The PDK used here is ASAP7 with modified .lib files: the timing, capacitance and power values were changed, while the .lef, .gds and wire RC files are unchanged. All results below are for the modified .lib, and differ from what the original PDK gives.

[src/rtl/alu_result_display.sv]
// Shows the 8-bit ALU result on a 4-digit multiplexed seven-segment display, in decimal or hex.
// The digits are rebuilt after each input change, and the carry and zero flags are also shown.
module alu_result_display #(
  parameter int SCAN_DIV = 25000
) (
  input  logic       CLK,
  input  logic       RST_N,
  input  logic [7:0] RESULT,
  input  logic       ZERO,
  input  logic       CARRY,
  input  logic       MODE,
  output logic [6:0] SEG,
  output logic       DP,
  output logic [3:0] AN,
  output logic       BUSY
);

  localparam int CW = (SCAN_DIV > 2) ? $clog2(SCAN_DIV) : 1;
  localparam logic [CW-1:0] SCAN_LAST = CW'(SCAN_DIV - 1);

  localparam logic [4:0] CODE_H     = 5'd16;
  localparam logic [4:0] CODE_BLANK = 5'd17;
  localparam logic [4:0] CODE_C     = 5'd18;

  typedef enum logic [1:0] {IDLE, CONVERT, LOAD} state_t;

  state_t      state, state_next;
  logic [7:0]  snap_val;
  logic        snap_mode;
  logic [7:0]  shreg;
  logic [11:0] bcd;
  logic [2:0]  iter;
  logic [4:0]  d2, d1, d0;
  logic        carry_q, zero_q;
  logic [CW-1:0] scan_cnt;
  logic [1:0]  digit_idx;

  logic        changed, capture, shift_en, load_en;
  logic [3:0]  tens_adj, units_adj;
  logic [4:0]  cur_code;

  assign changed = (RESULT != snap_val) || (MODE != snap_mode);

  always_ff @(posedge CLK or negedge RST_N) begin
    if (!RST_N) state <= IDLE;
    else        state <= state_next;
  end

  always_comb begin
    state_next = state;
    case (state)
      IDLE:    if (changed) state_next = MODE ? LOAD : CONVERT;
      CONVERT: if (iter == 3'd7) state_next = LOAD;
      LOAD:    state_next = IDLE;
      default: state_next = IDLE;
    endcase
  end

  always_comb begin
    BUSY     = (state != IDLE);
    capture  = (state == IDLE) && changed;
    shift_en = (state == CONVERT);
    load_en  = (state == LOAD);
  end

  // Hundreds never exceeds 2 for an 8-bit input, so only tens and units need the add-3 step.
  assign tens_adj  = (bcd[7:4] >= 4'd5) ? bcd[7:4] + 4'd3 : bcd[7:4];
  assign units_adj = (bcd[3:0] >= 4'd5) ? bcd[3:0] + 4'd3 : bcd[3:0];

  always_ff @(posedge CLK or negedge RST_N) begin
    if (!RST_N) begin
      snap_val  <= 8'd0;
      snap_mode <= 1'b0;
      shreg     <= 8'd0;
      bcd       <= 12'd0;
      iter      <= 3'd0;
      d2        <= CODE_BLANK;
      d1        <= CODE_BLANK;
      d0        <= 5'd0;
    end else begin
      if (capture) begin
        snap_val  <= RESULT;
        snap_mode <= MODE;
        shreg     <= RESULT;
        bcd       <= 12'd0;
        iter      <= 3'd0;
      end
      if (shift_en) begin
        bcd   <= {bcd[10:8], tens_adj, units_adj, shreg[7]};
        shreg <= {shreg[6:0], 1'b0};
        iter  <= iter + 3'd1;
      end
      if (load_en) begin
        if (snap_mode) begin
          d2 <= CODE_H;
          d1 <= {1'b0, snap_val[7:4]};
          d0 <= {1'b0, snap_val[3:0]};
        end else begin
          d2 <= (bcd[11:8] == 4'd0) ? CODE_BLANK : {1'b0, bcd[11:8]};
          d1 <= (bcd[11:4] == 8'd0) ? CODE_BLANK : {1'b0, bcd[7:4]};
          d0 <= {1'b0, bcd[3:0]};
        end
      end
    end
  end

  always_ff @(posedge CLK or negedge RST_N) begin
    if (!RST_N) begin
      carry_q <= 1'b0;
      zero_q  <= 1'b0;
    end else begin
      carry_q <= CARRY;
      zero_q  <= ZERO;
    end
  end

  always_ff @(posedge CLK or negedge RST_N) begin
    if (!RST_N) begin
      scan_cnt  <= '0;
      digit_idx <= 2'd0;
    end else if (scan_cnt == SCAN_LAST) begin
      scan_cnt  <= '0;
      digit_idx <= digit_idx + 2'd1;
    end else begin
      scan_cnt  <= scan_cnt + 1'b1;
    end
  end

  always_comb begin
    case (digit_idx)
      2'd0:    cur_code = d0;
      2'd1:    cur_code = d1;
      2'd2:    cur_code = d2;
      default: cur_code = carry_q ? CODE_C : CODE_BLANK;
    endcase
  end

  function automatic logic [6:0] seg_decode(input logic [4:0] code);
    case (code)
      5'd0:    return 7'b1000000;
      5'd1:    return 7'b1111001;
      5'd2:    return 7'b0100100;
      5'd3:    return 7'b0110000;
      5'd4:    return 7'b0011001;
      5'd5:    return 7'b0010010;
      5'd6:    return 7'b0000010;
      5'd7:    return 7'b1111000;
      5'd8:    return 7'b0000000;
      5'd9:    return 7'b0010000;
      5'd10:   return 7'b0001000;
      5'd11:   return 7'b0000011;
      5'd12:   return 7'b1000110;
      5'd13:   return 7'b0100001;
      5'd14:   return 7'b0000110;
      5'd15:   return 7'b0001110;
      CODE_H:  return 7'b0001011;
      CODE_C:  return 7'b1000110;
      default: return 7'b1111111;
    endcase
  endfunction

  // AN, SEG and DP are all loaded from the same digit index, so they switch together.
  always_ff @(posedge CLK or negedge RST_N) begin
    if (!RST_N) begin
      AN  <= 4'b1111;
      SEG <= 7'b1111111;
      DP  <= 1'b1;
    end else begin
      AN  <= ~(4'b0001 << digit_idx);
      SEG <= seg_decode(cur_code);
      DP  <= ~(zero_q && (digit_idx == 2'd0));
    end
  end

endmodule
[config.mk]
export PLATFORM = asap7
export DESIGN_NAME = alu_result_display
export DESIGN_NICKNAME = d
export VERILOG_FILES = /design/src/rtl/alu_result_display.sv
export SDC_FILE = /design/constraint.sdc
export NUM_CORES = 1
export LEC_CHECK = 0
export BUFFER_PORTS_ARGS = -buffer_cell BUFx2_ASAP7_75t_R
export CELL_PAD_IN_SITES_DETAIL_PLACEMENT = 0
export CELL_PAD_IN_SITES_GLOBAL_PLACEMENT = 1
export CORE_MARGIN = 1.2
export CORE_UTILIZATION = 40
export CORNER = WC
export CTS_BUF_LIST = BUFx2_ASAP7_75t_R BUFx4_ASAP7_75t_R BUFx8_ASAP7_75t_R
export CTS_CLUSTER_DIAMETER = 15
export DETAILED_ROUTE_END_ITERATION = 8
export PLACE_DENSITY = 0.77
export SETUP_SLACK_MARGIN = 10.0
export SYNTH_ARGS = -nofsm -noshare
export SYNTH_HDL_FRONTEND = slang
export SYNTH_SLANG_ARGS = --single-unit
export WC_NLDM_LIB_FILES = /design/modified/asap7sc7p5t_AO_RVT_SS_nldm_211120.lib /design/modified/asap7sc7p5t_INVBUF_RVT_SS_nldm_220122.lib /design/modified/asap7sc7p5t_OA_RVT_SS_nldm_211120.lib /design/modified/asap7sc7p5t_SIMPLE_RVT_SS_nldm_211120.lib /design/modified/asap7sc7p5t_SEQ_RVT_SS_nldm_220123.lib
[constraint.sdc]
# times in ps, capacitances in fF
create_clock -name CLK -period 570 [get_ports CLK]
set_input_delay 85.5 -clock CLK [delete_from_list [all_inputs] [get_ports CLK]]
set_output_delay 85.5 -clock CLK [all_outputs]
set_load 2 [all_outputs]
[asap7_excerpts/config.mk]
# Excerpt of asap7/config.mk
# A value set with ?= is a default, which the design's own settings replace.
export DONT_USE_CELLS          = *x1p*_ASAP7* *xp*_ASAP7*
export DONT_USE_CELLS          += SDF* ICG*
export IO_PLACER_H             ?= M4
export IO_PLACER_V             ?= M5
export MIN_ROUTING_LAYER       ?= M2
export MIN_CLK_ROUTING_LAYER   ?= M4
export MAX_ROUTING_LAYER       ?= M7
[asap7_excerpts/tech.lef]
# Excerpt of asap7/lef/asap7_tech_1x_201209.lef
LAYER M2
  TYPE ROUTING ;
  DIRECTION HORIZONTAL ;
  WIDTH 0.018 ;
  PITCH 0.045 0.036 ;
END M2
LAYER M3
  TYPE ROUTING ;
  DIRECTION VERTICAL ;
  PITCH 0.036 ;
  WIDTH 0.018 ;
END M3
LAYER M4
  TYPE ROUTING ;
  DIRECTION HORIZONTAL ;
  PITCH 0.048 ;
  WIDTH 0.024 ;
END M4
LAYER M5
  TYPE ROUTING ;
  DIRECTION VERTICAL ;
  PITCH 0.048 ;
  WIDTH 0.024 ;
END M5
LAYER M6
  TYPE ROUTING ;
  DIRECTION HORIZONTAL ;
  PITCH 0.064 ;
  WIDTH 0.032 ;
END M6
LAYER M7
  TYPE ROUTING ;
  DIRECTION VERTICAL ;
  PITCH 0.064 ;
  WIDTH 0.032 ;
  TYPE ROUTING ;
  DIRECTION VERTICAL ;
END M7
# Excerpt of asap7/lef/asap7sc7p5t_28_R_1x_220121a.lef
SITE asap7sc7p5t
  CLASS CORE ;
  SIZE 0.054 BY 0.270 ;
END asap7sc7p5t
[asap7_excerpts/setRC.tcl]
# Excerpt of asap7/setRC.tcl
# kohm/um and fF/um, for estimates until the routed wires are extracted.
set_layer_rc -layer M2 -resistance 4.62311E-02 -capacitance 1.84542E-01
set_layer_rc -layer M3 -resistance 3.63251E-02 -capacitance 1.53955E-01
set_layer_rc -layer M4 -resistance 2.03083E-02 -capacitance 1.89434E-01
set_layer_rc -layer M5 -resistance 1.93005E-02 -capacitance 1.71593E-01
set_layer_rc -layer M6 -resistance 1.18619E-02 -capacitance 1.76146E-01
set_layer_rc -layer M7 -resistance 1.25311E-02 -capacitance 1.47030E-01
set_wire_rc -signal -resistance 3.23151E-02 -capacitance 1.73323E-01
set_wire_rc -clock -resistance 5.13971E-02 -capacitance 1.44549E-01
[asap7_excerpts/modified/cells.lib]
/* modified .lib: these are not the original PDK's values */
/* An excerpt, not the whole library; the values are the modified ones that the flow read. It holds,
   for a selection of cell families, the type with the most instances after synthesis of the first
   run. It also covers part of the worst setup path after layout of the first run. Some of that
   path's arcs have their delay table, with only the index points near the path's slews and loads.
   Where several tables fit an arc's edges, the slowest sets its delay; tables that set no delay on
   this path are left out. Further tables are examples, with their first few index points only. All
   files have the units and conditions of the first. Other cells, attributes and tables are omitted.
   */
/* /design/modified/asap7sc7p5t_AO_RVT_SS_nldm_211120.lib (modified) */
library (asap7sc7p5t_AO_RVT_SS_nldm_211120) {
  delay_model : table_lookup;
  capacitive_load_unit (1,ff);
  leakage_power_unit : "1pW";
  time_unit : "1ps";
  voltage_unit : "1V";
  nom_voltage : 0.63;
  lu_table_template (delay_template_7x7_x1) {
    variable_1 : input_net_transition;
    variable_2 : total_output_net_capacitance;
  }
  power_lut_template (power_template_7x7_x1) {
    variable_1 : input_transition_time;
    variable_2 : total_output_net_capacitance;
  }
  cell (AO21x1_ASAP7_75t_R) {
    area : 0.08748;
    leakage_power () {
      value : 861.608;
    }
    pin (Y) {
      direction : output;
      function : "(A1 * A2) + (B)";
      max_capacitance : 46.08;
      internal_power () {
        related_pin : "B";
        when : "(!A1 * !A2)";
        rise_power (power_template_7x7_x1) {
          index_1 ("5, 10");
          index_2 ("0.72, 1.44");
          values ( \
            "0.0619255, 0.063957", \
            "0.0601318, 0.0622418" \
          );
        }
      }
    }
    pin (A1) {
      direction : input;
      capacitance : 0.504216;
    }
    pin (A2) {
      direction : input;
      capacitance : 0.517687;
    }
    pin (B) {
      direction : input;
      capacitance : 0.518558;
    }
  }
  cell (AO21x2_ASAP7_75t_R) {
    area : 0.10206;
    pin (Y) {
      direction : output;
      function : "(A1 * A2) + (B)";
      max_capacitance : 92.16;
      timing () {
        related_pin : "B";
        timing_sense : positive_unate;
        timing_type : combinational;
        when : "(!A1 * A2)";
        cell_fall (delay_template_7x7_x1) {
          index_1 ("20, 40");
          index_2 ("1.44, 2.88, 5.76");
          values ( \
            "39.9872, 45.0525, 53.3461", \
            "44.6889, 49.7339, 57.9699" \
          );
        }
      }
    }
    pin (A1) {
      direction : input;
      capacitance : 0.504654;
    }
    pin (A2) {
      direction : input;
      capacitance : 0.519092;
    }
    pin (B) {
      direction : input;
      capacitance : 0.519682;
    }
  }
}
/* /design/modified/asap7sc7p5t_INVBUF_RVT_SS_nldm_220122.lib (modified) */
library (asap7sc7p5t_INVBUF_RVT_SS_nldm_211120) {
  lu_table_template (delay_template_7x7_x1) {
    variable_1 : input_net_transition;
    variable_2 : total_output_net_capacitance;
  }
  cell (BUFx2_ASAP7_75t_R) {
    area : 0.0729;
    leakage_power () {
      value : 660.065;
    }
    pin (Y) {
      direction : output;
      function : "A";
      max_capacitance : 92.16;
      timing () {
        related_pin : "A";
        timing_sense : positive_unate;
        timing_type : combinational;
        cell_rise (delay_template_7x7_x1) {
          index_1 ("5, 10, 20");
          index_2 ("1.44, 2.88");
          values ( \
            "30.7529, 37.428", \
            "33.1433, 39.8483", \
            "37.6702, 44.3147" \
          );
        }
      }
    }
    pin (A) {
      direction : input;
      capacitance : 0.430525;
    }
  }
  cell (INVx1_ASAP7_75t_R) {
    area : 0.04374;
    leakage_power () {
      value : 495.011;
    }
    pin (Y) {
      direction : output;
      function : "!A";
      max_capacitance : 46.08;
      timing () {
        related_pin : "A";
        timing_sense : negative_unate;
        timing_type : combinational;
        cell_rise (delay_template_7x7_x1) {
          index_1 ("5, 10, 20");
          index_2 ("0.72, 1.44, 2.88");
          values ( \
            "11.1284, 16.3781, 26.7441", \
            "13.1102, 18.3961, 28.774", \
            "17.0352, 22.4323, 32.8335" \
          );
        }
      }
    }
    pin (A) {
      direction : input;
      capacitance : 0.596129;
    }
  }
}
/* /design/modified/asap7sc7p5t_OA_RVT_SS_nldm_211120.lib (modified) */
library (asap7sc7p5t_OA_RVT_SS_nldm_211120) {
  lu_table_template (delay_template_7x7_x1) {
    variable_1 : input_net_transition;
    variable_2 : total_output_net_capacitance;
  }
  cell (OA211x2_ASAP7_75t_R) {
    area : 0.11664;
    leakage_power () {
      value : 852.994;
    }
    pin (Y) {
      direction : output;
      function : "(A1 * B * C) + (A2 * B * C)";
      max_capacitance : 92.16;
      timing () {
        related_pin : "A2";
        timing_sense : positive_unate;
        timing_type : combinational;
        cell_fall (delay_template_7x7_x1) {
          index_1 ("20, 40, 80");
          index_2 ("1.44, 2.88");
          values ( \
            "65.566, 73.1925", \
            "72.8121, 80.438", \
            "88.1811, 95.788" \
          );
        }
      }
    }
    pin (A1) {
      direction : input;
      capacitance : 0.438942;
    }
    pin (A2) {
      direction : input;
      capacitance : 0.466961;
    }
    pin (B) {
      direction : input;
      capacitance : 0.353994;
    }
    pin (C) {
      direction : input;
      capacitance : 0.363901;
    }
  }
}
/* /design/modified/asap7sc7p5t_SIMPLE_RVT_SS_nldm_211120.lib (modified) */
library (asap7sc7p5t_SIMPLE_RVT_SS_nldm_211120) {
  lu_table_template (delay_template_7x7_x1) {
    variable_1 : input_net_transition;
    variable_2 : total_output_net_capacitance;
  }
  power_lut_template (power_template_7x7_x1) {
    variable_1 : input_transition_time;
    variable_2 : total_output_net_capacitance;
  }
  cell (AND2x2_ASAP7_75t_R) {
    area : 0.08748;
    leakage_power () {
      value : 1422.83;
    }
    pin (Y) {
      direction : output;
      function : "(A * B)";
      max_capacitance : 92.16;
      timing () {
        related_pin : "A";
        timing_sense : positive_unate;
        timing_type : combinational;
        cell_rise (delay_template_7x7_x1) {
          index_1 ("5, 10, 20");
          index_2 ("1.44, 2.88, 5.76");
          values ( \
            "26.3484, 31.6315, 40.9367", \
            "27.6761, 32.9567, 42.2684", \
            "30.1154, 35.3794, 44.6883" \
          );
        }
      }
    }
    pin (A) {
      direction : input;
      capacitance : 0.438546;
    }
    pin (B) {
      direction : input;
      capacitance : 0.48058;
    }
  }
  cell (NAND2x1_ASAP7_75t_R) {
    area : 0.08748;
    leakage_power () {
      value : 438.557;
    }
    pin (Y) {
      direction : output;
      function : "(!A) + (!B)";
      max_capacitance : 46.08;
      timing () {
        related_pin : "A";
        timing_sense : negative_unate;
        timing_type : combinational;
        cell_rise (delay_template_7x7_x1) {
          index_1 ("5, 10");
          index_2 ("0.72, 1.44");
          values ( \
            "25.0597, 33.0058", \
            "27.8123, 35.8266" \
          );
        }
      }
    }
    pin (A) {
      direction : input;
      capacitance : 1.10988;
    }
    pin (B) {
      direction : input;
      capacitance : 1.10933;
    }
  }
  cell (NOR2x1_ASAP7_75t_R) {
    area : 0.08748;
    leakage_power () {
      value : 919.72;
    }
    pin (Y) {
      direction : output;
      function : "(!A * !B)";
      max_capacitance : 46.08;
      timing () {
        related_pin : "A";
        timing_sense : negative_unate;
        timing_type : combinational;
        cell_rise (delay_template_7x7_x1) {
          index_1 ("5, 10, 20");
          index_2 ("0.72, 1.44, 2.88");
          values ( \
            "19.1042, 25.4749, 38.0771", \
            "21.3402, 27.7581, 40.4121", \
            "25.211, 31.6769, 44.4079" \
          );
        }
      }
    }
    pin (A) {
      direction : input;
      capacitance : 1.13765;
    }
    pin (B) {
      direction : input;
      capacitance : 1.15634;
    }
  }
  cell (OR3x1_ASAP7_75t_R) {
    area : 0.08748;
    leakage_power () {
      value : 528.766;
    }
    pin (Y) {
      direction : output;
      function : "(A) + (B) + (C)";
      max_capacitance : 46.08;
    }
    pin (A) {
      direction : input;
      capacitance : 0.46131;
    }
    pin (B) {
      direction : input;
      capacitance : 0.429159;
    }
    pin (C) {
      direction : input;
      capacitance : 0.429596;
    }
  }
  cell (OR3x2_ASAP7_75t_R) {
    area : 0.10206;
    pin (Y) {
      direction : output;
      function : "(A) + (B) + (C)";
      max_capacitance : 92.16;
      timing () {
        related_pin : "C";
        timing_sense : positive_unate;
        timing_type : combinational;
        cell_fall (delay_template_7x7_x1) {
          index_1 ("20, 40, 80");
          index_2 ("1.44, 2.88, 5.76");
          values ( \
            "51.6672, 57.4292, 66.5874", \
            "54.938, 60.7164, 69.8512", \
            "60.9141, 66.7636, 75.947" \
          );
        }
      }
    }
    pin (A) {
      direction : input;
      capacitance : 0.461782;
    }
    pin (B) {
      direction : input;
      capacitance : 0.427358;
    }
    pin (C) {
      direction : input;
      capacitance : 0.452169;
    }
  }
  cell (OR4x2_ASAP7_75t_R) {
    area : 0.11664;
    pin (Y) {
      direction : output;
      function : "(A) + (B) + (C) + (D)";
      max_capacitance : 92.16;
      timing () {
        related_pin : "B";
        timing_sense : positive_unate;
        timing_type : combinational;
        cell_fall (delay_template_7x7_x1) {
          index_1 ("40, 80");
          index_2 ("1.44, 2.88, 5.76, 11.52");
          values ( \
            "66.5564, 73.158, 83.4256, 99.9", \
            "74.2386, 80.8123, 91.0188, 107.427" \
          );
        }
      }
      timing () {
        related_pin : "D";
        timing_sense : positive_unate;
        timing_type : combinational;
        cell_fall (delay_template_7x7_x1) {
          index_1 ("10, 20, 40, 80");
          index_2 ("1.44, 2.88, 5.76");
          values ( \
            "64.4616, 71.0683, 81.3397", \
            "66.1295, 72.7302, 83.0148", \
            "68.9447, 75.5384, 85.8284", \
            "74.1385, 80.7363, 90.9738" \
          );
        }
      }
    }
    pin (A) {
      direction : input;
      capacitance : 0.46402;
    }
    pin (B) {
      direction : input;
      capacitance : 0.426525;
    }
    pin (C) {
      direction : input;
      capacitance : 0.424533;
    }
    pin (D) {
      direction : input;
      capacitance : 0.439559;
    }
  }
  cell (OR5x2_ASAP7_75t_R) {
    area : 0.13122;
    pin (Y) {
      direction : output;
      function : "(A) + (B) + (C) + (D) + (E)";
      max_capacitance : 92.16;
      timing () {
        related_pin : "E";
        timing_sense : positive_unate;
        timing_type : combinational;
        cell_fall (delay_template_7x7_x1) {
          index_1 ("20, 40, 80");
          index_2 ("1.44, 2.88");
          values ( \
            "80.8108, 88.1402", \
            "83.6111, 90.9495", \
            "88.2132, 95.5512" \
          );
        }
      }
    }
    pin (A) {
      direction : input;
      capacitance : 0.405198;
    }
    pin (B) {
      direction : input;
      capacitance : 0.362941;
    }
    pin (C) {
      direction : input;
      capacitance : 0.361554;
    }
    pin (D) {
      direction : input;
      capacitance : 0.363523;
    }
    pin (E) {
      direction : input;
      capacitance : 0.395238;
    }
  }
  cell (TIEHIx1_ASAP7_75t_R) {
    area : 0.04374;
    leakage_power () {
      value : 0.552975;
    }
    pin (H) {
      direction : output;
      function : "1";
    }
  }
  cell (XNOR2x2_ASAP7_75t_R) {
    area : 0.16038;
    leakage_power () {
      value : 1607.18;
    }
    pin (Y) {
      direction : output;
      function : "(A * B) + (!A * !B)";
      max_capacitance : 92.16;
      timing () {
        related_pin : "A";
        timing_sense : positive_unate;
        timing_type : combinational;
        when : "B";
        cell_rise (delay_template_7x7_x1) {
          index_1 ("5, 10");
          index_2 ("1.44, 2.88, 5.76");
          values ( \
            "47.0498, 55.7329, 70.7357", \
            "49.0024, 57.6885, 72.6928" \
          );
        }
      }
      internal_power () {
        related_pin : "B";
        when : "!A";
        rise_power (power_template_7x7_x1) {
          index_1 ("5, 10, 20");
          index_2 ("1.44, 2.88, 5.76");
          values ( \
            "0.265679, 0.26947, 0.273139", \
            "0.263248, 0.266959, 0.270642", \
            "0.26085, 0.264582, 0.268284" \
          );
        }
      }
    }
    pin (A) {
      direction : input;
      capacitance : 0.929257;
    }
    pin (B) {
      direction : input;
      capacitance : 0.884555;
    }
  }
}
/* /design/modified/asap7sc7p5t_SEQ_RVT_SS_nldm_220123.lib (modified) */
library (asap7sc7p5t_SEQ_RVT_SS_nldm_220123) {
  lu_table_template (delay_template_7x7) {
    variable_1 : input_net_transition;
    variable_2 : total_output_net_capacitance;
  }
  power_lut_template (passive_power_template_7x1) {
    variable_1 : input_transition_time;
  }
  cell (DFFASRHQNx1_ASAP7_75t_R) {
    area : 0.37908;
    leakage_power () {
      value : 2362.59;
    }
    pin (QN) {
      direction : output;
      function : "IQN";
      max_capacitance : 46.08;
      timing () {
        related_pin : "CLK";
        timing_sense : non_unate;
        timing_type : rising_edge;
        cell_fall (delay_template_7x7) {
          index_1 ("40, 80");
          index_2 ("1.44, 2.88, 5.76");
          values ( \
            "122.561, 139.616, 164.254", \
            "135.823, 152.88, 177.542" \
          );
        }
      }
    }
    pin (CLK) {
      direction : input;
      capacitance : 0.377564;
      internal_power () {
        when : "(!D * !RESETN * !SETN * !QN)";
        rise_power (passive_power_template_7x1) {
          index_1 ("5, 10");
          values ( \
            "0.137974, 0.136952" \
          );
        }
      }
    }
    pin (D) {
      direction : input;
      capacitance : 0.459196;
    }
    pin (RESETN) {
      direction : input;
      capacitance : 0.612502;
    }
    pin (SETN) {
      direction : input;
      capacitance : 0.892977;
    }
    ff (IQN,IQNN) {
      clear : "!SETN";
      clocked_on : "CLK";
      next_state : "!D";
      preset : "!RESETN";
    }
  }
}
(results with the modified .lib)
Word level (Yosys, flattened, before mapping):

Memory sizes are Yosys's and may differ from the RTL's. A register that Yosys moved wholly into a read port is not among the register bits.
Index checks and enable logic that the tools add are counted.

* register bits after elaboration: 73
* word-level logic and storage cells: 67
* memory bits (read-only): 224
* output and inout bits: 13
* memories kept: 1

* add/subtract/negate cells: 5
* reductions and logical operators: 11
* bitwise logic cells: 2
* shift operators: 1
* magnitude comparators: 2
* eq/ne operators: 10
* muxes and demuxes: 20

Memories
* (no name shown): words 32, bits a word 7, read ports 1, clocked after Yosys merged registers in 1, wr ports 0, line 139 `case (code)`

Operators by type and width (number)
* two-way mux 12 bit: 2
* two-way mux 5 bit: 4
* two-way mux 8 bit: 2
* adder 15 x 1 -> 15 bit (second input constant): 1
* equality test 15 bit (second input constant): 1
* two-way mux 15 bit: 1
* case mux 5 bit (3 select lines): 1
* two-way mux 4 bit: 3
* adder 4 x 2 -> 4 bit (second input constant): 2
* greater-or-equal comparator 4 x 3 -> 1 bit (second input constant): 2
* logical NOT 8 bit: 1
* two-way mux 2 bit: 4
* inequality test 8 bit: 1
* two-way mux 3 bit: 2
* equality test 2 x 1 -> 1 bit (second input constant): 2
* equality test 2 bit (second input constant): 2
* logical NOT 2 bit: 2
* logical NOT 4 bit: 1
* NOT 4 bit: 1
* case mux 2 bit (2 select lines): 1
* nonzero test 2 bit: 2
* << shifter 1 x 2 -> 4 bit (first input constant): 1
* adder 3 x 1 -> 3 bit (second input constant): 1
* equality test 3 bit (second input constant): 1
* 9 further kinds: 10

Logic depth before layout (Yosys ltp):

Gate-level depths: netlist of the first run.

* word-level depth: 5
* depth in mapped cells: 8
* mapped depth without buffers: 6

Worst setup path before layout of the first run:

No wires, ideal clock.

* path kind: reg-to-reg
* start point: register snap_val[0]
* end point: register shreg[0]
* path buffers: 3
* slack: 13.3 ps
* stages on the path, launching flop included: 9
* data required time: 529.3 ps
* setup time: 40.7 ps
* arrival: 516.0 ps
* path through: DFFASRHQNx1 -> XNOR2x2 -> OR5x1 -> OA21x2 -> BUFx3 -> NOR2x2 -> BUFx6f -> AO32x1 -> BUFx2

* longest elaborated chain between the ends: 4

Ends and longest elaborated chain
* start: declaration: line 28 `logic [7:0] snap_val;`
* start signal: assignment: line 72 `snap_val <= 8'd0;`
* start signal: assignment: line 82 `snap_val <= RESULT;`
* inequality test 8 bit: line 42 `assign changed = (RESULT != snap_val) || (MODE != snap_mode);`
* logical OR 1 bit: line 42
* logical AND 1 bit: line 61 `capture = (state == IDLE) && changed;`
* nonzero test 2 bit (no line)
* end signal: assignment: line 90 `shreg <= {shreg[6:0], 1'b0};`
* end: declaration: line 30 `logic [7:0] shreg;`

Every way passes these cells.
A chain may end at the register's enable or synchronous reset.

Final worst setup path of the first run:

* start point: register scan_cnt[2]
* end point: register scan_cnt[14]

* longest elaborated chain between the ends: 2
* elaborated cells on any way between the ends: 3
* classes of those cells: add/sub: 1; eq/ne: 1; mux: 1

Ends and longest elaborated chain
* start: declaration: line 35 `logic [CW-1:0] scan_cnt;`
* start signal: assignment: line 125 `scan_cnt <= scan_cnt + 1'b1;`
* adder 15 x 1 -> 15 bit / equality test 15 bit (equally long branches): line 125, 121
* two-way mux 15 bit (*): line 121 `end else if (scan_cnt == SCAN_LAST) begin`

Mark *: on every way between the ends. The rest lies on a longest branch, timed or not.

The excerpt's cells in the synthesized netlist of the first run:

Instances and area
* DFFASRHQNx1: number 79, area 29.947 µm²
* INVx1: number 55, area 2.406 µm²
* AO21x1: number 47, area 4.112 µm²
* NOR2x1: number 25, area 2.187 µm²
* BUFx2: number 25, area 1.822 µm²
* NAND2x1: number 23, area 2.012 µm²
* OA211x2: number 18, area 2.100 µm²
* OR3x1: number 18, area 1.575 µm²
* XNOR2x2: number 17, area 2.726 µm²
* AND2x2: number 14, area 1.225 µm²
* OR4x2: number 2, area 0.233 µm²
* OR5x2: number 1, area 0.131 µm²
* AO21x2: number 1, area 0.102 µm²
* OR3x2: number 1, area 0.102 µm²
* TIEHIx1: number 1, area 0.044 µm²
* other types (23): number 93, area 11.081 µm²
* total: number 420, area 61.805 µm²

Worst setup path after layout of the first run, arc by arc:

Extracted parasitics: loads include the wires, and delays are computed at the effective capacitance, not at the whole load.

* path kind: reg-to-reg
* launch clock arrival: 117.4 ps

Arc by arc
* DFFASRHQNx1: pins CLK->QN, transitions rise->fall, input wire delay 0.0 ps, input slew 44.2 ps, fanout 3, load 2.40 fF, arc delay 135.2 ps, output arrival 252.6 ps
* OR4x2: pins B->Y, transitions fall->fall, input wire delay 0.1 ps, input slew 67.0 ps, fanout 4, load 2.91 fF, arc delay 78.3 ps, output arrival 331.0 ps
* OR4x2: pins D->Y, transitions fall->fall, input wire delay 0.4 ps, input slew 32.7 ps, fanout 2, load 1.21 fF, arc delay 66.8 ps, output arrival 398.2 ps
* OR5x2: pins E->Y, transitions fall->fall, input wire delay 0.1 ps, input slew 23.6 ps, fanout 3, load 2.43 fF, arc delay 86.3 ps, output arrival 484.6 ps
* OR3x2: pins C->Y, transitions fall->fall, input wire delay 0.2 ps, input slew 34.6 ps, fanout 4, load 3.91 fF, arc delay 62.9 ps, output arrival 547.8 ps
* OA211x2: pins A2->Y, transitions fall->fall, input wire delay 0.4 ps, input slew 34.0 ps, fanout 1, load 0.58 fF, arc delay 66.1 ps, output arrival 614.2 ps
* AO21x2: pins B->Y, transitions fall->fall, input wire delay 0.0 ps, input slew 24.9 ps, fanout 1, load 0.51 fF, arc delay 37.9 ps, output arrival 652.1 ps

* arrival: 652.2 ps
* data required time: 684.1 ps
* slack: 32.0 ps

(results with the modified .lib)
==> results of run 1 <==
-- layout make-up --
type,count,area (um^2)
repair buffers,68,5.482
inverters,55,2.406
flip-flops and latches,79,29.95
multi-input cells,253,26.86
well taps,90,2.624
clock buffers,11,1.166
tie cells,79,3.455
fillers,757,77.93
clock inverters,5,0.3791
-- synthesized netlist by cell type, types with 2 or more instances --
cell type	count	area [um^2]
DFFASRHQNx1	79	29.95
AND3x1	9	0.7873
AOI21x1	5	0.5832
NOR2x1	25	2.187
AO32x1	12	1.400
BUFx6f	2	0.2916
OR3x1	18	1.575
AOI211x1	2	0.3499
NAND2x1	23	2.012
AO221x1	2	0.2916
OR2x2	5	0.4374
OA211x2	18	2.100
XOR2x2	5	0.8019
INVx1	55	2.406
OR4x2	2	0.2333
AND4x1	5	0.5103
AO211x2	2	0.4666
OA21x2	9	0.9185
XNOR2x2	17	2.726
OAI21x1	17	1.983
AND2x2	14	1.225
AO21x1	47	4.112
BUFx2	25	1.823
OR4x1	4	0.4082
BUFx3	5	0.4374
-- registers in the layout, summed over array words and instances, names as in the netlist, 2 cells and up --
register   count
state          2
digit_idx      2
AN             4
iter           3
scan_cnt      15
shreg          8
bcd           12
SEG            7
d0             4
snap_val       8
d2             5
d1             5
-- per-layer routing --
| layer | track usage, % | vias to the layer above |
|---|---|---|
| M3 | 12.38 | 139 |
| M6 | 0 | 0 |
| M5 | 1.354 | 0 |
| M7 | 0 | - |
| M4 | 2.422 | 15 |
| M2 | 12.79 | 2286 |
| M1 | - | 1578 |
-- power breakdown --
| group | internal [mW] | switching [mW] |
|---|---|---|
| Combinational | 0.104 | 0.128 |
| Clock | 0.0196 | 0.0402 |
| Sequential | 0.105 | 0.0294 |
-- worst min path at each step --
| stage | startpoint | endpoint | slack, ps | cells past startpoint |
|---|---|---|---|---|
| after global placement | ZERO | zero_q | 96 | 1 |
| after global routing | RST_N | scan_cnt[8] | 5 | 1 |
| final | RST_N | carry_q | 5 | 1 |
| after CTS | MODE | state[0] | 2 | 3 |
| after detailed placement | ZERO | zero_q | 96 | 1 |
| after floorplan | RST_N | AN[0] | 34 | 0 |
-- logic make-up (layout without fill, tap and decap cells) --
kind of cell / after synthesis / count (layout) / synth area share (%)
AND/OR/NAND/NOR: 111 / 111 / 16.35
AO/OA/AOI/OAI: 119 / 119 / 21.11
XOR/XNOR: 23 / 23 / 5.992
buffers and inverters: 87 / 139 / 8.021
flip-flops: 79 / 79 / 48.45
other: 1 / 79 / 0.07077
-- repair_timing --
item                                   CTS  global route
resized for setup                        0             0
endpoints found under the hold margin   11             1
hold buffers                            12             1
setup buffers                            2             3
setup endpoints to repair                2             2
==> results.toml, run 1 <==
[run_status]
outcome = "finished, final reports clean"

[synth]
ys_seq_elements = 79
yosysWarningCount = 1
synth_flop_cell = "DFFASRHQNx1"
syn_inst = 420
async_flop_share_pct = 100.0
syn_avg_cell_area_um2 = 0.1472
synth.distinct_cells = 38
syn_area_um2 = 61.81
yosysSeqAreaShare_pct = 48.45

[routing]
ant_nets = 0
drt-initial-drc-count = 69
firstDrtPassIters = 3
wl_per_cell_um = 1.617
wl_m2_um = 412
vias_per_cell = 6.278
vias = 4018
drt-total-wl_mm = 1.035
dr_wl_m3_um = 538
wl_m4_um = 67
drcViolationCount = 0
dr.max_layer_used = "M5"

[power]
peakVddDrop_v = 0.001881
p_leak_nw = 354.8
power.density_mw_per_mm2 = 5905
power.total_uw = 427.1

[setup_path]
path_cells = "OR4x2 -> OR4x2 -> OR5x2 -> OR3x2 -> OA211x2 -> AO21x2"
reg2reg_slack_ps = 32
cp.required_ps = 684
cp_common_cell = "OR4x2"
worst-path-max-fanout = 4
crit_cells = 6
cp_slowest_cell = "DFFASRHQNx1"
max_stage_delay_ps = 135
crit_path_start_kind = "flop"
path_buf_inv = 0
reg2reg_to = "scan_cnt[14]"
crit_path_end_kind = "flop"
crit_family = "simple AND/OR/NAND/NOR gates"
critPathKind = "reg2reg"
setup.worst_path.start = "scan_cnt[2]"
r2r-start = "scan_cnt[2]"
worstRegToRegCells = 6
cp-endpoint = "scan_cnt[14]"
cp.arrival_ps = 652

[cts]
htreeDepth = 3
cts_buffers = 9
clockBufferDepth = 2
clkLatencyLatePin_ps = 118
cts_tree = "done"
clk_pin_slew_worst_paths_ps = 44
cts_root_buffer = "BUFx4"
clock-sinks = 79

[floorplan]
initial_core_util_pct = 41.14
ios = 26
core_area_um2 = 150.2
die-area_um2 = 219.9
die_h_um = 14.83
die_w_um = 14.83
rows = 45

[grt]
grt_overflow = 0
grt_max_degree = 56
grt_pass1_wl_mm = 1.755
grt_pass1_vias = 3793
track_usage_pct = 5.960

[timing]
hold_viol = 0
finalClockSkew_ps = 8.076
setup_tns_ps = 0
fin_crit_sh_pct = 94.39
max_clock_freq_mhz = 1859
worst_slew_pin_slew_ps = 239.9
fin_ws_ps = 31.95
setup_viol = 0
rsz0062_at_grt = "no"
whs_ps = 4.873
slew_viol_final = 0
period_minus_slack_ps = 538.0
slew_headroom_pct = 25.02

[placed_design]
dp.cells = 606
portBuffers = 25
gp_congestion = 0.5157
pre_cts_ws_ps = 0.6217
place_hpwl_um = 755.4
placed_cell_area_um2 = 69.39

[finish]
fin_cells = 640
areaGrowthSynthToFinish_pct = 17.01
design_area_um2 = 72.32
fin_util_pct = 48.13
insertedDiodeCount = 0
fin_nets = 558
final_layout_size_suffix_gt1_share_pct = 30.00
final_cell_mix = "79 x DFFASRHQNx1, 79 x TIEHIx1, 55 x INVx1"

[run]
cap_violations = 0

[min_path]
hold_class = "in2async"
Power figures use the tool's default switching activity.
==> run 2, diff against run 1 <==
--- a/config.mk
+++ b/config.mk
@@ -9,12 +9,12 @@
 export CELL_PAD_IN_SITES_DETAIL_PLACEMENT = 0
 export CELL_PAD_IN_SITES_GLOBAL_PLACEMENT = 1
 export CORE_MARGIN = 1.2
-export CORE_UTILIZATION = 40
+export CORE_UTILIZATION = 46
 export CORNER = WC
 export CTS_BUF_LIST = BUFx2_ASAP7_75t_R BUFx4_ASAP7_75t_R BUFx8_ASAP7_75t_R
 export CTS_CLUSTER_DIAMETER = 15
 export DETAILED_ROUTE_END_ITERATION = 8
-export PLACE_DENSITY = 0.77
+export PLACE_DENSITY = 0.86
 export SETUP_SLACK_MARGIN = 10.0
 export SYNTH_ARGS = -nofsm -noshare
 export SYNTH_HDL_FRONTEND = slang
(results with the modified .lib)
==> run 2 against run 1 <==
Effect of this change:
- worst hold slack better by 3.6 ps
- critical path depth stayed put
- setup slack worse by 5.9 ps
- count of clock-buffer cells in the layout is 1 higher
- clock skew is 0.15 ps lower
- cell count is 1.6% lower
- die area is 11% lower
- sequential cell count stayed put
- combinational power hardly changed
- critical path type unchanged
- highest routed layer unchanged
==> results.toml, run 2 (same netlist as run 1, synthesis figures left out) <==
[run_status]
outcome = "finished, final reports clean"

[finish]
final_layout_size_suffix_gt1_share_pct = 29.67
final_cell_mix = "79 x DFFASRHQNx1, 79 x TIEHIx1, 54 x INVx1"
insertedDiodeCount = 0
largestRegisters = "scan_cnt (15), bcd (12)"
top_register = "scan_cnt"
fin_nets = 554
fin_util_pct = 55.26
fin_cells = 630
largest_reg_flops = 15
areaGrowthSynthToFinish_pct = 16.63

[timing]
rsz0062_at_grt = "no"
slew_headroom_pct = 17.98
slew_viol_final = 0
setup_viol = 0
worst_slew_pin_slew_ps = 262.5
max_clock_freq_mhz = 1839
setup_tns_ps = 0
fin_crit_sh_pct = 95.42
finalClockSkew_ps = 7.923
hold_viol = 0
period_minus_slack_ps = 543.9

[cts]
htreeDepth = 3
cts_buffers = 9
cts_root_buffer = "BUFx4"
cts_tree = "done"
clock-sinks = 79
clkLatencyLatePin_ps = 120
clk_pin_slew_worst_paths_ps = 43
clockBufferDepth = 2

[routing]
drcViolationCount = 0
drt-total-wl_mm = 1.069
wl_per_cell_um = 1.697
drt-initial-drc-count = 96
vias_per_cell = 6.367
vias = 4011
ant_nets = 0
firstDrtPassIters = 3

[setup_path]
critPathKind = "reg2reg"
crit_path_end_kind = "flop"
setup.worst_path.start = "snap_val[0]"
max_stage_delay_ps = 120
reg2reg_to = "shreg[4]"
worstRegToRegCells = 6
crit_path_start_kind = "flop"
cp.arrival_ps = 660
path_cells = "XNOR2x2 -> OR5x1 -> OA21x2 -> BUFx3 -> AO32x1 -> AO21x1"
reg2reg_slack_ps = 26
cp-endpoint = "shreg[4]"
worst-path-max-fanout = 20
cp_slowest_cell = "DFFASRHQNx1"
r2r-start = "snap_val[0]"
cp.required_ps = 686

[power]
combinationalPowerShare_pct = 54.0
netSwitchingFraction_pct = 45.98
pwr-share-clk_pct = 14.8
seq_power_share_pct = 31.1
cell_internal_pwr_uw = 234.8
power.total_uw = 435.3
power.density_mw_per_mm2 = 6039
p_leak_nw = 354.7
p_sw_uw = 200.2
peakVddDrop_v = 0.001836

[grt]
grt_pass1_wl_mm = 1.773
grt_overflow = 0
grt_max_degree = 61
track_usage_pct = 7.002
grt_pass1_vias = 3755

[floorplan]
core_area_um2 = 130.4
die_h_um = 13.99
die-area_um2 = 195.7
rows = 42
die_w_um = 13.99
initial_core_util_pct = 47.38
ios = 26

[placed_design]
gp_congestion = 0.5165
dp.cells = 600
portBuffers = 25
place_hpwl_um = 773.1

[run]
cap_violations = 0

[min_path]
whs_path_depth = 3
hold_class = "in2reg"
[run 2: final cells by class]
| cell class | count | area [um^2] |
|---|---|---|
| Fill cell | 655 | 58.35 |
| Sequential cell | 79 | 29.95 |
| Multi-Input combinational cell | 253 | 26.86 |
| Timing Repair Buffer | 64 | 5.205 |
| Tie cell | 79 | 3.455 |
| Tap cell | 84 | 2.449 |
| Inverter | 55 | 2.420 |
| Clock buffer | 12 | 1.443 |
| Clock inverter | 4 | 0.3062 |
[run 2: how the worst min path moves through the flow]
stage / startpoint / slack (ps) / end
finish: MODE / 8 / state[0]
global route: MODE / 0.8 / state[0]
CTS: MODE / 2 / state[0]
detailed placement: ZERO / 96 / zero_q
global placement: ZERO / 95 / zero_q
floorplan: RST_N / 34 / AN[0]
[run 2: repair_timing]
action,CTS,global route
setup endpoints to repair,0,4
hold endpoints to repair,11,0
setup buffers,0,2
hold buffers,12,0
resized for setup,0,1
[run 2: worst max-delay path: cells and delay by family, from the launching register on]
family / cells / cell delay (ps)
AO/OA/AOI/OAI: 3 / 170
XOR/XNOR: 1 / 90
buffers and inverters: 1 / 88
flip-flops: 1 / 120
AND/OR/NAND/NOR: 1 / 69
[run 2: power by group through the flow]
stage	clock [mW]	combinational, mW	sequential (mW)
detailed placement	0	0.230	0.138
global route	0.0696	0.249	0.138
finish	0.0646	0.235	0.136
global placement	0	0.228	0.137
floorplan	0	0.201	0.133
CTS	0.0663	0.232	0.136
[run 2: metrics by stage]
stage / area, um^2 / worst slack, ps / hold WS, ps
final: 72.08 / 26.08 / 8.492
after global routing: 72.08 / 11.51 / 0.8075
after CTS: 71.84 / 15.91 / 2.386
after detailed placement: 69.21 / 15.59 / 95.91
after global placement: 69.21 / 22.96 / 95.48
after floorplan: 65.22 / 13.30 / 34.09
[run 2: layer usage]
metal  GRT usage [%]  vias to the layer above  wire [um]
M5             1.829                        0         18
M2             14.58                     2250        388
M1                 -                     1570          -
M6                 0                        0          0
M3             14.79                      172        568
M7                 0                        -          0
M4             2.929                       19         93
==> run 3, diff against run 2 <==
--- a/config.mk
+++ b/config.mk
@@ -9,12 +9,12 @@
 export CELL_PAD_IN_SITES_DETAIL_PLACEMENT = 0
 export CELL_PAD_IN_SITES_GLOBAL_PLACEMENT = 1
 export CORE_MARGIN = 1.2
-export CORE_UTILIZATION = 46
+export CORE_UTILIZATION = 55
 export CORNER = WC
 export CTS_BUF_LIST = BUFx2_ASAP7_75t_R BUFx4_ASAP7_75t_R BUFx8_ASAP7_75t_R
 export CTS_CLUSTER_DIAMETER = 15
 export DETAILED_ROUTE_END_ITERATION = 8
-export PLACE_DENSITY = 0.86
+export PLACE_DENSITY = 0.95
 export SETUP_SLACK_MARGIN = 10.0
 export SYNTH_ARGS = -nofsm -noshare
 export SYNTH_HDL_FRONTEND = slang
==> constraint.sdc (replaced) <==
# times in ps, capacitances in fF
create_clock -name CLK -period 690 [get_ports CLK]
set_input_delay 103.5 -clock CLK [delete_from_list [all_inputs] [get_ports CLK]]
set_output_delay 103.5 -clock CLK [all_outputs]
set_load 2 [all_outputs]
(results with the modified .lib)
==> run 3 against run 2 <==
Effect of this change:
- cell count is 4.0% lower
- critical path depth stayed put
- worst hold slack improved by 23 ps
- die area fell by 14%
==> results.toml, run 3 (same netlist as run 1, synthesis figures left out) <==
[timing]
fin_crit_sh_pct = 87.73
setup_viol = 0
whs_ps = 31.25
max_clock_freq_mhz = 1652
rsz0062_at_grt = "no"
hold_viol = 0
worst_slew_pin_slew_ps = 234.3
period_minus_slack_ps = 605.3
slew_headroom_pct = 26.79
fin_ws_ps = 84.67
finalClockSkew_ps = 12.11
slew_viol_final = 0
setup_tns_ps = 0

[floorplan]
core_area_um2 = 108.0
ios = 26
initial_core_util_pct = 57.21
die_h_um = 13
die_w_um = 13
rows = 38
die-area_um2 = 169.0

[cts]
htreeDepth = 3
post-cts-setup-buffer-count = 0
cts_hold_buf = 12
cts_buffers = 9
clock-sinks = 79
clkLatencyLatePin_ps = 127
ctsResizeCount = 0
clk_pin_slew_worst_paths_ps = 69
cts_root_buffer = "BUFx2"
clockBufferDepth = 2
cts_tree = "done"

[routing]
drt-total-wl_mm = 1.025
ant_nets = 0
firstDrtPassIters = 4
vias = 3947
vias_per_cell = 6.524
wl_per_cell_um = 1.694
drt-initial-drc-count = 63
drcViolationCount = 0

[run]
cap_violations = 0

[setup_path]
crit_path_end_kind = "flop"
cp_common_cell = "OA21x2"
path_cells = "XNOR2x2 -> OR5x1 -> OA21x2 -> NOR2x2 -> OA21x2 -> AO21x1"
cp.required_ps = 788
critPathKind = "reg2reg"
cp_slowest_cell = "DFFASRHQNx1"
crit_path_start_kind = "flop"
cp.arrival_ps = 703
max_stage_delay_ps = 146
path_buf_inv = 0
crit_family = "compound AO/OA/AOI/OAI gates"
worst-path-max-fanout = 14

[finish]
fill_cells = 562
top_register = "scan_cnt"
design_area_um2 = 69.69
largestRegisters = "scan_cnt (15), bcd (12)"
final_layout_size_suffix_gt1_share_pct = 27.22
areaGrowthSynthToFinish_pct = 12.76
fin_cells = 605
final_cell_mix = "79 x DFFASRHQNx1, 79 x TIEHIx1, 55 x INVx1"
fin_nets = 537
largest_reg_flops = 15
insertedDiodeCount = 0

[grt]
track_usage_pct = 7.856
grt_overflow = 0
grt_max_degree = 55
grt_pass1_wl_mm = 1.723
grt_pass1_vias = 3686

[power]
power.density_mw_per_mm2 = 4881
p_leak_nw = 337.5
peakVddDrop_v = 0.002563

[placed_design]
placed_cell_area_um2 = 67.43
gp_congestion = 0.5228
portBuffers = 25
dp.cells = 575
pre_cts_ws_ps = 99.43
place_hpwl_um = 740.4

[min_path]
hold_class = "in2reg"

[run_status]
outcome = "finished, final reports clean"
[run 3: cell types whose count changed in the layout (fill, tap and decap cells not counted), sizes merged]
cell / before / now
BUF: 76 / 57
INV: 59 / 61
[run 3: power by group]
group / switching (mW) / internal [mW]
Clock: 0.0331 / 0.0108
Combinational: 0.100 / 0.0796
Sequential: 0.0290 / 0.0868
Total: 0.163 / 0.177
[run 3: final cells by class]
cell class	count	area, um^2	share of cell area [%]
clock buffers	10	0.8311	1.192
clock inverters	6	0.4082	0.5858
inverters	55	2.406	3.452
multi-input cells	253	26.86	38.54
flip-flops and latches	79	29.95	42.97
well taps	76	2.216	3.180
tie cells	79	3.455	4.958
repair buffers	47	3.572	5.126
[run 3: routing by layer]
metal	vias to the layer above	track usage (%)	wire length [um]
M1	1536	-	-
M2	2215	16.04	363
M3	180	17.23	565
M4	16	3.337	85
M5	0	1.620	11
M6	0	0	0
M7	-	0	0
[run 3: tightest hold or removal path, stage by stage]
cell	delay [ps]
BUFx2	28
BUFx2	39
AO21x1	31
[run 3: per-stage QoR]
step           total power, mW  utilization, %
6_report                0.3402           64.51
5_1_grt                 0.3566           64.51
4_1_cts                 0.3402           64.37
3_5_place_dp            0.2960           62.42
3_3_place_gp            0.2928           62.42
2_1_floorplan           0.2753               -
[run 3: path summary, 6_finish.rpt]
check,startpoint,cells past startpoint,slack [ps],end
min in group asynchronous,RST_N,2,40,d1[1]
max in group asynchronous,RST_N,3,451,scan_cnt[12]
worst min-delay path,RESULT[5],3,31,snap_val[5]
worst min register to register,d2[1],1,98,d2[1]
worst max register to register,snap_val[0],6,85,bcd[3]
worst max-delay path,snap_val[0],6,85,bcd[3]
